[config.mk]
export PLATFORM = asap7
export DESIGN_NAME = regfile_sb
export DESIGN_NICKNAME = d
export VERILOG_FILES = /design/src/rtl/regfile_sb.sv
export SDC_FILE = /design/constraint.sdc
export NUM_CORES = 1
export LEC_CHECK = 0
export ABC_AREA = 1
export BUFFER_PORTS_ARGS = -buffer_cell BUFx4_ASAP7_75t_R
export CAP_MARGIN = 20
export CELL_PAD_IN_SITES_DETAIL_PLACEMENT = 0
export CELL_PAD_IN_SITES_GLOBAL_PLACEMENT = 1
export CORE_MARGIN = 1.2
export CORE_UTILIZATION = 49
export CORNER = TC
export CTS_CLUSTER_DIAMETER = 10
export DETAILED_ROUTE_END_ITERATION = 6
export HOLD_SLACK_MARGIN = 3.0
export PLACE_DENSITY_LB_ADDON = 0.3
export SLEW_MARGIN = 20
export SYNTH_ARGS = -nofsm -noshare
export SYNTH_HDL_FRONTEND = slang
export SYNTH_SLANG_ARGS = --single-unit
[constraint.sdc]
# times in ps, capacitances in fF
create_clock -name clk -period 545 [get_ports clk]
set_clock_uncertainty 15 [all_clocks]
set_input_delay 27.25 -clock clk [delete_from_list [all_inputs] [get_ports clk]]
set_output_delay 27.25 -clock clk [all_outputs]
set_load 3 [all_outputs]
[src/rtl/regfile_sb.sv]
// regfile_sb: general-purpose register file with two combinational read
// ports, two write-back ports (E from the ALU stage, M from the memory stage),
// same-cycle write-to-read bypass and a per-register busy scoreboard that
// drives the decode stall. Index NONE is a hard-wired zero register; writes
// and issues addressed to it are dropped.
module regfile_sb #(
    parameter int DATA_W = 16,
    parameter int NREGS  = 16,
    parameter int ADDR_W = 4,
    parameter int NONE   = NREGS - 1
) (
    input  logic                      clk,
    input  logic                      reset,
    input  logic [ADDR_W-1:0]         srcA,
    input  logic [ADDR_W-1:0]         srcB,
    output logic [DATA_W-1:0]         valA,
    output logic [DATA_W-1:0]         valB,
    input  logic [ADDR_W-1:0]         dstE,
    input  logic [DATA_W-1:0]         valE,
    input  logic [ADDR_W-1:0]         dstM,
    input  logic [DATA_W-1:0]         valM,
    input  logic                      issue_valid,
    input  logic [ADDR_W-1:0]         issue_dst,
    output logic                      stall,
    output logic [NREGS-1:0]          busy,
    output logic [NREGS*DATA_W-1:0]   REGS
);

    localparam logic [ADDR_W-1:0] NONE_IDX = ADDR_W'(NONE);

    // Architectural state
    logic [DATA_W-1:0] regs_q [NREGS];
    logic [DATA_W-1:0] regs_d [NREGS];
    logic [NREGS-1:0]  busy_q;
    logic [NREGS-1:0]  busy_d;

    // Decoded write/issue qualifiers
    logic we_e_s;
    logic we_m_s;
    logic iss_s;

    // Stored values at the read indices (before bypass)
    logic [DATA_W-1:0] stored_a_s;
    logic [DATA_W-1:0] stored_b_s;
    logic              pend_a_s;
    logic              pend_b_s;

    // Bypassed read: M is the newer producer, so it is checked before E.
    function automatic logic [DATA_W-1:0] read_sel(
        input logic [ADDR_W-1:0] s,
        input logic [DATA_W-1:0] stored,
        input logic [ADDR_W-1:0] dst_e,
        input logic [DATA_W-1:0] val_e,
        input logic [ADDR_W-1:0] dst_m,
        input logic [DATA_W-1:0] val_m
    );
        logic [DATA_W-1:0] r;
        if (s == NONE_IDX) begin
            r = {DATA_W{1'b0}};
        end else if (s == dst_m) begin
            r = val_m;
        end else if (s == dst_e) begin
            r = val_e;
        end else begin
            r = stored;
        end
        return r;
    endfunction

    // A source is pending when its producer is outstanding and no write-back
    // this cycle can forward it.
    function automatic logic pend_sel(
        input logic [ADDR_W-1:0] s,
        input logic              busy_bit,
        input logic [ADDR_W-1:0] dst_e,
        input logic [ADDR_W-1:0] dst_m
    );
        logic p;
        if (s == NONE_IDX) begin
            p = 1'b0;
        end else if ((s == dst_e) || (s == dst_m)) begin
            p = 1'b0;
        end else begin
            p = busy_bit;
        end
        return p;
    endfunction

    // Qualify the write and issue ports against the NONE index
    always_comb begin
        we_e_s = (dstE != NONE_IDX);
        we_m_s = (dstM != NONE_IDX);
        iss_s  = issue_valid && (issue_dst != NONE_IDX);
    end

    // Combinational read ports with bypass and stall generation
    always_comb begin
        stored_a_s = regs_q[srcA];
        stored_b_s = regs_q[srcB];
        valA       = read_sel(srcA, stored_a_s, dstE, valE, dstM, valM);
        valB       = read_sel(srcB, stored_b_s, dstE, valE, dstM, valM);
        pend_a_s   = pend_sel(srcA, busy_q[srcA], dstE, dstM);
        pend_b_s   = pend_sel(srcB, busy_q[srcB], dstE, dstM);
        stall      = pend_a_s | pend_b_s;
    end

    // Next register contents: E first, then M so M wins a collision
    always_comb begin
        for (int i = 0; i < NREGS; i++) begin
            regs_d[i] = regs_q[i];
        end
        if (reset) begin
            for (int i = 0; i < NREGS; i++) begin
                regs_d[i] = {DATA_W{1'b0}};
            end
        end else begin
            if (we_e_s) begin
                regs_d[dstE] = valE;
            end else begin
                regs_d[dstE] = regs_q[dstE];
            end
            if (we_m_s) begin
                regs_d[dstM] = valM;
            end else begin
                regs_d[dstM] = regs_d[dstM];
            end
        end
        regs_d[NONE_IDX] = {DATA_W{1'b0}};
    end

    // Next scoreboard: writes clear, then an issue sets (set wins)
    always_comb begin
        busy_d = busy_q;
        if (reset) begin
            busy_d = {NREGS{1'b0}};
        end else begin
            if (we_e_s) begin
                busy_d[dstE] = 1'b0;
            end else begin
                busy_d[dstE] = busy_d[dstE];
            end
            if (we_m_s) begin
                busy_d[dstM] = 1'b0;
            end else begin
                busy_d[dstM] = busy_d[dstM];
            end
            if (iss_s) begin
                busy_d[issue_dst] = 1'b1;
            end else begin
                busy_d[issue_dst] = busy_d[issue_dst];
            end
        end
        busy_d[NONE_IDX] = 1'b0;
    end

    // State registers; reset is folded into the next-state logic above
    always_ff @(posedge clk) begin
        for (int i = 0; i < NREGS; i++) begin
            regs_q[i] <= regs_d[i];
        end
        busy_q <= busy_d;
    end

    // Export the register array and scoreboard straight from the flops
    always_comb begin
        for (int i = 0; i < NREGS; i++) begin
            REGS[i*DATA_W +: DATA_W] = regs_q[i];
        end
        busy = busy_q;
    end

endmodule

==> qor.yml, run 1 <==
sta:
  hold_viol: 0
  setup_viol: 0
  setup_slack_ps: 92.2
  tightest_slew_ps: 230
  rsz0062_at_grt: "false"
  setup_tns_ps: 0
  fin_crit_sh_pct: 83.1
  post-route-min-period_ps: 453
  max_freq_mhz: 2210
  drv_slew: 0
  slew_headroom_pct: 28.1
setup_path:
  endpoint_kind: "primary output"
  worstSetupEndpoint: "valA[3]"
  startpoint_type: "input port"
  cp_cell_sequence: "BUFx4, BUFx3, AOI21x1, NAND2x1, AOI21x1, OAI21x1, OAI21x1, AOI21x1, BUFx4"
  r2r_slack_ps: 357
  r2r_end: "regs_q[0][14]"
  startpoint: "srcA[1]"
  timing.rr.start: "regs_q[0][14]"
  worst-r2r-cell-count: 5
  worstPathMaxFanout: 39
  setup.worst_path.class: "in2out"
  crit_top_cell: "AOI21x1"
  slowest_stage: "BUFx3"
  worst_path_largest_cell_delay_ps: 81
  cp.required_ps: 503
  cp_data_arrival_time_ps: 411
logic_synthesis:
  synth-async-reset-ratio_pct: 0
  yosysTopAreaCell: "DFFHQNx1"
  synth_area_per_cell_sq_um: 0.110
  synthCells: 3023
  synth_seq_cells: 255
  syn_area_sq_um: 333
  synth_top_flop_cell: "DFFHQNx1"
  ys_types: 35
  synth_top_area_share_pct: 22.3
  seq_area_frac_synth_pct: 22.3
  synthTopCellsByArea: "DFFHQNx1 (22%), OAI21x1 (12%), AOI21x1 (9.9%)"
  ys_warn_count: 1
clocking:
  cts_made_buffers: 21
  cts_tree: "done"
  clkSinkCount: 255
  clock_latency_ps: 94
  cts_resized: 0
  cts_root_buffer: "BUFx8"
  postCtsSetupRepairBufs: 0
  cts_buffer_depth: 3
  cts_hold_buf: 145
  htreeDepth: 1
  path_clk_slew_ps: 17
min_path:
  worstHoldPathType: "in2reg"
floorplanning:
  ios: 360
  die_h_microns: 28.5
  dieArea_sq_um: 810
  dieWidth_microns: 28.5
  initial_core_util_pct: 49.9
  rows: 95
  core_area_sq_um: 666
route:
  vias: 30214
  ant_nets: 0
  first_iter_violations: 700
  routed_wl_microns: 12700
  drtPass1Iterations: 4
  routedWlPerCell_microns: 3.57
  viasPerCell: 8.49
  drc: 0
place:
  place_area_sq_um: 356
  dp_hpwl_microns: 9120
  place_ws_ps: 123
  routabilityCongestion: 0.666
  io_buffer_count: 342
  dp_cells: 3372
finish:
  stdcell_count: 3557
  nNetsFinal: 3359
  final_layout_size_suffix_gt1_share_pct: 31.8
  fin_area_sq_um: 377
  area_growth_pct: 13.3
  final_common_cell: "NOR2x1"
  n_antenna_cell: 0
  n_fill_cell: 3783
  final_cell_mix: "NOR2x1 (371), BUFx4 (340), OAI21x1 (339)"
  final_core_util_pct: 56.6
power:
  leakage_nw: 356
  ir_drop_mv: 2.63
  power_density_nw_per_um2: 4770
job:
  maxCapViolCount: 0
outcome:
  status: "finished clean"
grt:
  grt_use_total_pct: 18.2
  grt_pass1_wl_microns: 17500
  grt_pass1_vias: 25500
  grt_max_degree: 89
  grt.overflow.total: 0
[worst max-delay path, delay by kind of cell]
kind	cells	cell delay, ps
AOI/OAI and AO/OA	5	108
and+or+nand+nor	1	27
buffers and inverters	3	170
[power by group]
group          switching (mW)  internal, mW
logic                   0.379         0.234
clock network           0.274         0.303
registers              0.0141         0.593
[routing by layer]
metal  routed length [microns]  GRT usage [%]  vias up
M4                        2260           8.31      419
M5                         660           5.24        8
M1                           -              -    10408
M6                          14              0        2
M2                        4240           42.1    16378
M7                          16          0.201        -
M3                        5520           33.8     2999
[final cells by class]
type	count	area, sq um	share of cell area, %
well taps	238	6.94	1.84
inverters	347	16.2	4.30
clock inverters	13	2.92	0.773
repair buffers	521	49.4	13.1
clock buffers	25	7.22	1.91
tie cells	17	0.744	0.197
multi-input cells	2141	219	58.2
flip-flops and latches	255	74.4	19.7
[synth_stat cells (17+ instances only)]
library cell / count
AND2x2: 130
AND3x1: 62
AO21x1: 191
AOI211x1: 32
AOI21x1: 283
AOI22x1: 63
BUFx2: 213
BUFx3: 38
BUFx6f: 17
DFFHQNx1: 255
INVx1: 308
INVx2: 29
NAND2x1: 286
NAND2x2: 20
NOR2x1: 371
OA21x2: 272
OAI21x1: 339
OR3x1: 50
[cell families after synthesis]
| family | after synthesis | share of synthesized area (%) |
|---|---|---|
| flops | 255 | 22.3 |
| xor+xnor | 16 | 0.780 |
| buf+inv | 626 | 11.7 |
| compound gates | 1188 | 39.9 |
| simple gates | 937 | 25.2 |
| other cells | 1 | 0.0131 |
[per-stage QoR]
step | power (mW) | hold WS [ps]
final | 1.80 | 10.0
after global routing | 1.83 | 6.11
after CTS | 1.78 | 3.14
after detailed placement | 1.21 | 51.9
after global placement | 1.20 | 51.0
after floorplan | 1.07 | 20.8
[registers in the layout (all words and copies together), names as in the netlist]
register / count
regs_q: 240
busy: 15
[how the worst min path moves through the flow]
| stage | start | endpoint | slack (ps) | cells after the start |
|---|---|---|---|---|
| after global routing | valM[15] | regs_q[6][15] | 6 | 4 |
| after CTS | valM[15] | regs_q[6][15] | 3 | 4 |
| after global placement | busy[14] | busy[14] | 51 | 2 |
| final | valM[15] | regs_q[4][15] | 10 | 4 |
| after detailed placement | regs_q[7][2] | regs_q[7][2] | 52 | 2 |
| after floorplan | valM[1] | regs_q[4][1] | 21 | 2 |
Note: power is estimated with default switching activity, not from simulation.
==> inputs of run 2 (changes only) <==
--- a/config.mk
+++ b/config.mk
@@ -5,13 +5,13 @@
 export SDC_FILE = /design/constraint.sdc
 export NUM_CORES = 1
 export LEC_CHECK = 0
-export ABC_AREA = 1
+export ABC_AREA = 0
 export BUFFER_PORTS_ARGS = -buffer_cell BUFx4_ASAP7_75t_R
 export CAP_MARGIN = 20
 export CELL_PAD_IN_SITES_DETAIL_PLACEMENT = 0
 export CELL_PAD_IN_SITES_GLOBAL_PLACEMENT = 1
 export CORE_MARGIN = 1.2
-export CORE_UTILIZATION = 49
+export CORE_UTILIZATION = 45
 export CORNER = TC
 export CTS_CLUSTER_DIAMETER = 10
 export DETAILED_ROUTE_END_ITERATION = 6
==> constraint.sdc (replaced) <==
# times in ps, capacitances in fF
create_clock -name clk -period 430 [get_ports clk]
set_clock_uncertainty 15 [all_clocks]
set_input_delay 21.5 -clock clk [delete_from_list [all_inputs] [get_ports clk]]
set_output_delay 21.5 -clock clk [all_outputs]
set_load 3 [all_outputs]
==> qor.yml, run 2 <==
outcome:
  status: "finished, violations left"  # was finished clean
  violations: "negative hold slack"
sta:
  tightest_slew_ps: 241  # was 230 ps
  setup_tns_ps: 0  # unchanged
  fin_crit_sh_pct: 91.1
  slew_headroom_pct: 24.6  # was 28.1%
  setup_slack_ps: 38.2  # was 92.2 ps
  hold_slack_ps: -1.94  # was 10.0 ps
  max_freq_mhz: 2550
  post-route-min-period_ps: 392
  hold_viol: 1  # was 0
  rsz0062_at_grt: "false"  # unchanged
  setup_viol: 0  # unchanged
  drv_slew: 0  # unchanged
power:
  netSwitchingFraction_pct: 32.6  # was 37.1%
  leakage_nw: 309  # was 356 nW
  power_density_nw_per_um2: 6380  # was 4770 nW/um^2
  p_int_mw: 1.42  # was 1.13 mW
  ir_drop_mv: 3.19  # was 2.63 mV
  p_seq_share_pct: 37.5  # was 33.8%
  pwr-share-clk_pct: 31.5  # was 32.1%
  comb_power_share_pct: 31.1  # was 34.2%
  total_power_mw: 2.10  # was 1.80 mW
  switching_power_mw: 0.685  # was 0.667 mW
clocking:
  cts_tree: "done"  # unchanged
  cts_hold_buf: 107  # was 145
  clock_latency_ps: 93  # was 94 ps
  clkSinkCount: 255  # unchanged
  htreeDepth: 1  # unchanged
  cts_made_buffers: 19  # was 21
  path_clk_slew_ps: 17  # about the same
  cts_root_buffer: "BUFx8"  # unchanged
  cts_buffer_depth: 3  # unchanged
  postCtsSetupRepairBufs: 0  # unchanged
  cts_resized: 0  # unchanged
route:
  m2Wirelength_microns: 3330  # was 4240 microns
  viasPerCell: 9.39  # was 8.49
  wl_m3_microns: 5640  # was 5520 microns
  first_iter_violations: 1168  # was 700
  routed_wl_microns: 11200  # was 12700 microns
  drc: 0  # unchanged
  top_layer: "M7"  # unchanged
  routedWlPerCell_microns: 3.84  # was 3.57 microns
  routed-wl-m4_microns: 1620  # was 2260 microns
  ant_nets: 0  # unchanged
  vias: 27381  # was 30214
  drtPass1Iterations: 5  # was 4
finish:
  final_core_util_pct: 51.9  # was 56.6%
  fin_area_sq_um: 330  # was 377 sq um
  nNetsFinal: 2726  # was 3359
  regMostFlops: "regs_q"  # unchanged
  area_growth_pct: 14.0  # was 13.3%
  largest_register_ffs: 240  # unchanged
  stdcell_count: 2915  # was 3557
  final_common_cell: "OA211x2"  # was NOR2x1
  n_antenna_cell: 0  # unchanged
  final_layout_size_suffix_gt1_share_pct: 46.4  # was 31.8%
  final_cell_mix: "OA211x2 (346), BUFx4 (342), INVx1 (292)"  # was NOR2x1 (371), BUFx4 (340), OAI21x1 (339)
setup_path:
  r2r_slack_ps: 217  # was 357 ps
  cp_data_arrival_time_ps: 355  # was 411 ps
  cp.required_ps: 394  # was 503 ps
  setup.worst_path.class: "reg2out"  # was in2out
  r2r_end: "regs_q[5][15]"  # was regs_q[0][14]
  timing.rr.start: "regs_q[5][15]"  # was regs_q[0][14]
  endpoint_kind: "primary output"  # unchanged
  worstPathMaxFanout: 4  # was 39
  worst-r2r-cell-count: 5  # unchanged
  startpoint_type: "flip-flop"  # was input port
logic_synthesis:
  synthTopCellsByArea: "DFFHQNx1 (26%), OA211x2 (14%), AO221x1 (10%)"  # was DFFHQNx1 (22%), OAI21x1 (12%), AOI21x1 (9.9%)
  ys_warn_count: 1  # unchanged
  ys_types: 37  # was 35
  syn_area_sq_um: 289  # was 333 sq um
  seq_area_frac_synth_pct: 25.7  # was 22.3%
  synth_seq_cells: 255  # unchanged
  synth-async-reset-ratio_pct: 0  # unchanged
  synth_top_area_share_pct: 25.7  # was 22.3%
  synth_most_common_cell: "OA211x2"  # was NOR2x1
  yosysTopAreaCell: "DFFHQNx1"  # unchanged
  synthTopCellsByCount: "OA211x2 (346), INVx1 (293), AND2x2 (261), DFFHQNx1 (255), BUFx2 (239)"  # was NOR2x1 (371), OAI21x1 (339), INVx1 (308), NAND2x1 (286), AOI21x1 (283)
  synthCells: 2427  # was 3023
  synth_area_per_cell_sq_um: 0.119  # was 0.110 sq um
  synth_top_flop_cell: "DFFHQNx1"  # unchanged
grt:
  grt_max_degree: 106  # was 89
  grt_use_total_pct: 16.6  # was 18.2%
  grt_pass1_vias: 23115  # was 25500
  grt.overflow.total: 0  # unchanged
  grt_pass1_wl_microns: 15400  # was 17500 microns
place:
  io_buffer_count: 342  # unchanged
  dp_cells: 2774  # was 3372
  place_area_sq_um: 313  # was 356 sq um
  place_ws_ps: 69.7  # was 123 ps
  dp_hpwl_microns: 8290  # was 9120 microns
  routabilityCongestion: 0.659  # was 0.666
floorplanning:
  rows: 93  # was 95
  die_h_microns: 27.7  # was 28.5 microns
  dieWidth_microns: 27.7  # was 28.5 microns
  ios: 360  # unchanged
  initial_core_util_pct: 45.5  # was 49.9%
  dieArea_sq_um: 770  # was 810 sq um
  core_area_sq_um: 635  # was 666 sq um
min_path:
  hold_path_end: "regs_q[12][14]"  # was regs_q[4][15]
  worstHoldStart: "reset"  # was valM[15]
  hold_depth: 4  # unchanged
  worstHoldPathType: "in2reg"  # unchanged
job:
  maxCapViolCount: 0  # unchanged
-- run 2: final cells by class --
cell class | count | area, sq um
Clock buffer | 25 | 6.94
Clock inverter | 7 | 1.53
Fill cell | 3364 | 305
Inverter | 305 | 13.6
Multi-Input combinational cell | 1565 | 177
Sequential cell | 255 | 74.4
Tap cell | 233 | 6.79
Tie cell | 17 | 0.744
Timing Repair Buffer | 508 | 48.8
-- run 2: per-layer routing --
layer / track usage (%) / vias to the layer above
M1: - / 9216
M2: 34.4 / 14665
M3: 36.3 / 2985
M4: 4.93 / 501
M5: 4.47 / 8
M6: 0.0480 / 6
M7: 0.305 / -
-- run 2: cell families after synthesis --
logic type                synth area share [%]
buffers and inverters                     13.0
other                                   0.0151
xor gates and xnor gates                 0.888
DFF                                       25.7
and+or+nand+nor                           19.1
AOI/OAI and AO/OA                         41.2
-- run 2: critical path, stage by stage (launching register included) --
cell      delay [ps]
DFFHQNx1          78
NAND2x1           14
OA211x2           39
OR3x1             30
AO221x1           30
OA211x2           40
BUFx4             32
-- run 2: power groups by stage --
stage	Combinational, mW	Clock [mW]	Sequential [mW]
after floorplan	0.476	0	0.799
after global placement	0.621	0	0.811
after detailed placement	0.625	0	0.811
after CTS	0.644	0.656	0.789
after global routing	0.671	0.678	0.788
final	0.653	0.662	0.788
-- run 2: worst max path at each step --
stage	cells past startpoint	start	endpoint	slack (ps)
finish	6	regs_q[7][4]	valA[4]	38
detailed placement	7	srcA[0]	valA[6]	70
floorplan	8	dstM[3]	stall	166
CTS	6	regs_q[7][10]	valA[10]	38
global placement	7	srcA[0]	valA[6]	71
global route	6	regs_q[7][4]	valB[4]	31
==> inputs of run 3 (changes only) <==
--- a/config.mk
+++ b/config.mk
@@ -17,6 +17,7 @@
 export DETAILED_ROUTE_END_ITERATION = 6
 export HOLD_SLACK_MARGIN = 3.0
 export PLACE_DENSITY_LB_ADDON = 0.3
+export REMOVE_ABC_BUFFERS = 1
 export SLEW_MARGIN = 20
 export SYNTH_ARGS = -nofsm -noshare
 export SYNTH_HDL_FRONTEND = slang
==> qor.yml, run 3 (synthesis results as in run 2) <==
outcome:
  status: "finished clean"  # was finished, violations left
floorplanning:
  rows: 93  # unchanged
  initial_core_util_pct: 45.5  # unchanged
  core_area_sq_um: 635  # unchanged
  dieWidth_microns: 27.7  # unchanged
  die_h_microns: 27.7  # unchanged
  ios: 360  # unchanged
  dieArea_sq_um: 770  # unchanged
power:
  ir_drop_mv: 3.05  # was 3.19 mV
  power_density_nw_per_um2: 6290  # was 6380 nW/um^2
  total_power_mw: 2.07  # was 2.10 mW
  leakage_nw: 308  # was 309 nW
route:
  m2Wirelength_microns: 3540  # was 3330 microns
  first_iter_violations: 1148  # was 1168
  routed_wl_microns: 11600  # was 11200 microns
  drtPass1Iterations: 5  # unchanged
  ant_nets: 0  # unchanged
  vias: 27693  # was 27381
  drc: 0  # unchanged
  viasPerCell: 9.52  # was 9.39
  routedWlPerCell_microns: 3.99  # was 3.84 microns
  wl_m3_microns: 5590  # was 5640 microns
  routed-wl-m4_microns: 1710  # was 1620 microns
finish:
  n_fill_cell: 3431  # was 3364
  final_common_cell: "OA211x2"  # unchanged
  area_growth_pct: 13.8  # was 14.0%
  final_cell_mix: "OA211x2 (346), BUFx4 (342), INVx1 (292)"  # unchanged
  n_antenna_cell: 0  # unchanged
  nNetsFinal: 2719  # was 2726
  largest_register_ffs: 240  # unchanged
  final_layout_size_suffix_gt1_share_pct: 46.2  # was 46.4%
  regMostFlops: "regs_q"  # unchanged
sta:
  rsz0062_at_grt: "false"  # unchanged
  fin_crit_sh_pct: 95.1  # was 91.1%
  setup_viol: 0  # unchanged
  drv_slew: 0  # unchanged
  tightest_slew_ps: 216  # was 241 ps
  setup_slack_ps: 21.1  # was 38.2 ps
  max_freq_mhz: 2450  # was 2550 MHz
  post-route-min-period_ps: 409  # was 392 ps
  hold_viol: 0  # was 1
  setup_tns_ps: 0  # unchanged
  slew_headroom_pct: 32.6  # was 24.6%
clocking:
  postCtsSetupRepairBufs: 0  # unchanged
  clkSinkCount: 255  # unchanged
  clock_latency_ps: 91  # was 93 ps
  cts_buffer_depth: 3  # unchanged
  cts_tree: "done"  # unchanged
  cts_root_buffer: "BUFx8"  # unchanged
  path_clk_slew_ps: 18  # was 17 ps
  htreeDepth: 1  # unchanged
  cts_made_buffers: 17  # was 19
setup_path:
  worst_path_largest_cell_delay_ps: 96  # was 78 ps
  crit_family: "buffers and inverters"  # was compound AO/OA/AOI/OAI gates
  crit_top_cell: "BUFx4"  # was OA211x2
  startpoint_type: "input port"  # was flip-flop
  worstPathMaxFanout: 37  # was 4
  endpoint_kind: "primary output"  # unchanged
  slowest_stage: "OR4x1"  # was DFFHQNx1
  setup.worst_path.class: "in2out"  # was reg2out
  cp_data_arrival_time_ps: 372  # was 355 ps
  critPathBufInv: 4  # was 1
  cp.required_ps: 394  # about the same
  cp_cell_sequence: "BUFx4, INVx1, BUFx6f, OR4x1, OA21x2, OA211x2, BUFx4"  # was NAND2x1, OA211x2, OR3x1, AO221x1, OA211x2, BUFx4
grt:
  grt.overflow.total: 0  # unchanged
  grt_max_degree: 90  # was 106
  grt_pass1_wl_microns: 15900  # was 15400 microns
  grt_pass1_vias: 23720  # was 23115
  grt_use_total_pct: 17.2  # was 16.6%
place:
  io_buffer_count: 342  # unchanged
  dp_hpwl_microns: 8390  # was 8290 microns
  routabilityCongestion: 0.661  # was 0.659
  place_ws_ps: 41.4  # was 69.7 ps
min_path:
  worstHoldPathType: "in2reg"  # unchanged
job:
  maxCapViolCount: 0  # unchanged
run 3: per-stage QoR:
stage                     cells  utilization [%]  hold slack, ps  area [sq um]
after CTS                  2906             51.8            3.83           328
after global routing       2908             51.8            3.99           329
after global placement     2775             49.4            49.0           313
after detailed placement   2775             49.4            49.7           313
after floorplan            2142                -            1.21           266
final                      2908             51.8            4.06           329
run 3: timing repair:
item / in CTS / in global routing
hold buffers: 101 / 1
gates resized for setup: 0 / 0
hold endpoints to repair: 255 / 29
run 3: final cells by class:
| cell class | instances | area, sq um | area share, % |
|---|---|---|---|
| clock buffers | 22 | 6.37 | 1.94 |
| clock inverters | 8 | 1.37 | 0.417 |
| inverters | 305 | 13.6 | 4.12 |
| multi-input cells | 1565 | 177 | 53.8 |
| flip-flops and latches | 255 | 74.4 | 22.6 |
| well taps | 233 | 6.79 | 2.07 |
| tie cells | 17 | 0.744 | 0.226 |
| repair buffers | 503 | 48.8 | 14.8 |
run 3: metal layers:
layer,global-route usage (%),share of wire (%)
M7,0,0
M6,0,0.0086
M4,5.17,15
M5,6.28,6.5
M2,36.5,31
M3,35.9,48
run 3: worst register-to-register path, delay by kind of cell (launching register included):
family | cells | stage delay [ps]
flops | 1 | 73
compound gates | 2 | 65
simple gates | 1 | 25
buf+inv | 2 | 42
run 3: worst paths after layout:
| check | depth (start not counted) | slack, ps | from | to |
|---|---|---|---|---|
| worst max-delay path | 7 | 21 | srcB[0] | valB[3] |
| worst max register to register | 5 | 208 | regs_q[5][12] | regs_q[5][12] |
| worst min register to register | 2 | 54 | busy[14] | busy[14] |
| worst min-delay path | 4 | 4 | valM[7] | regs_q[7][7] |
run 3: report_power, final:
| part | total [mW] | switching [mW] | internal, mW |
|---|---|---|---|
| Combinational | 0.657 | 0.345 | 0.312 |
| Clock | 0.628 | 0.299 | 0.329 |
| Sequential | 0.786 | 0.0360 | 0.750 |
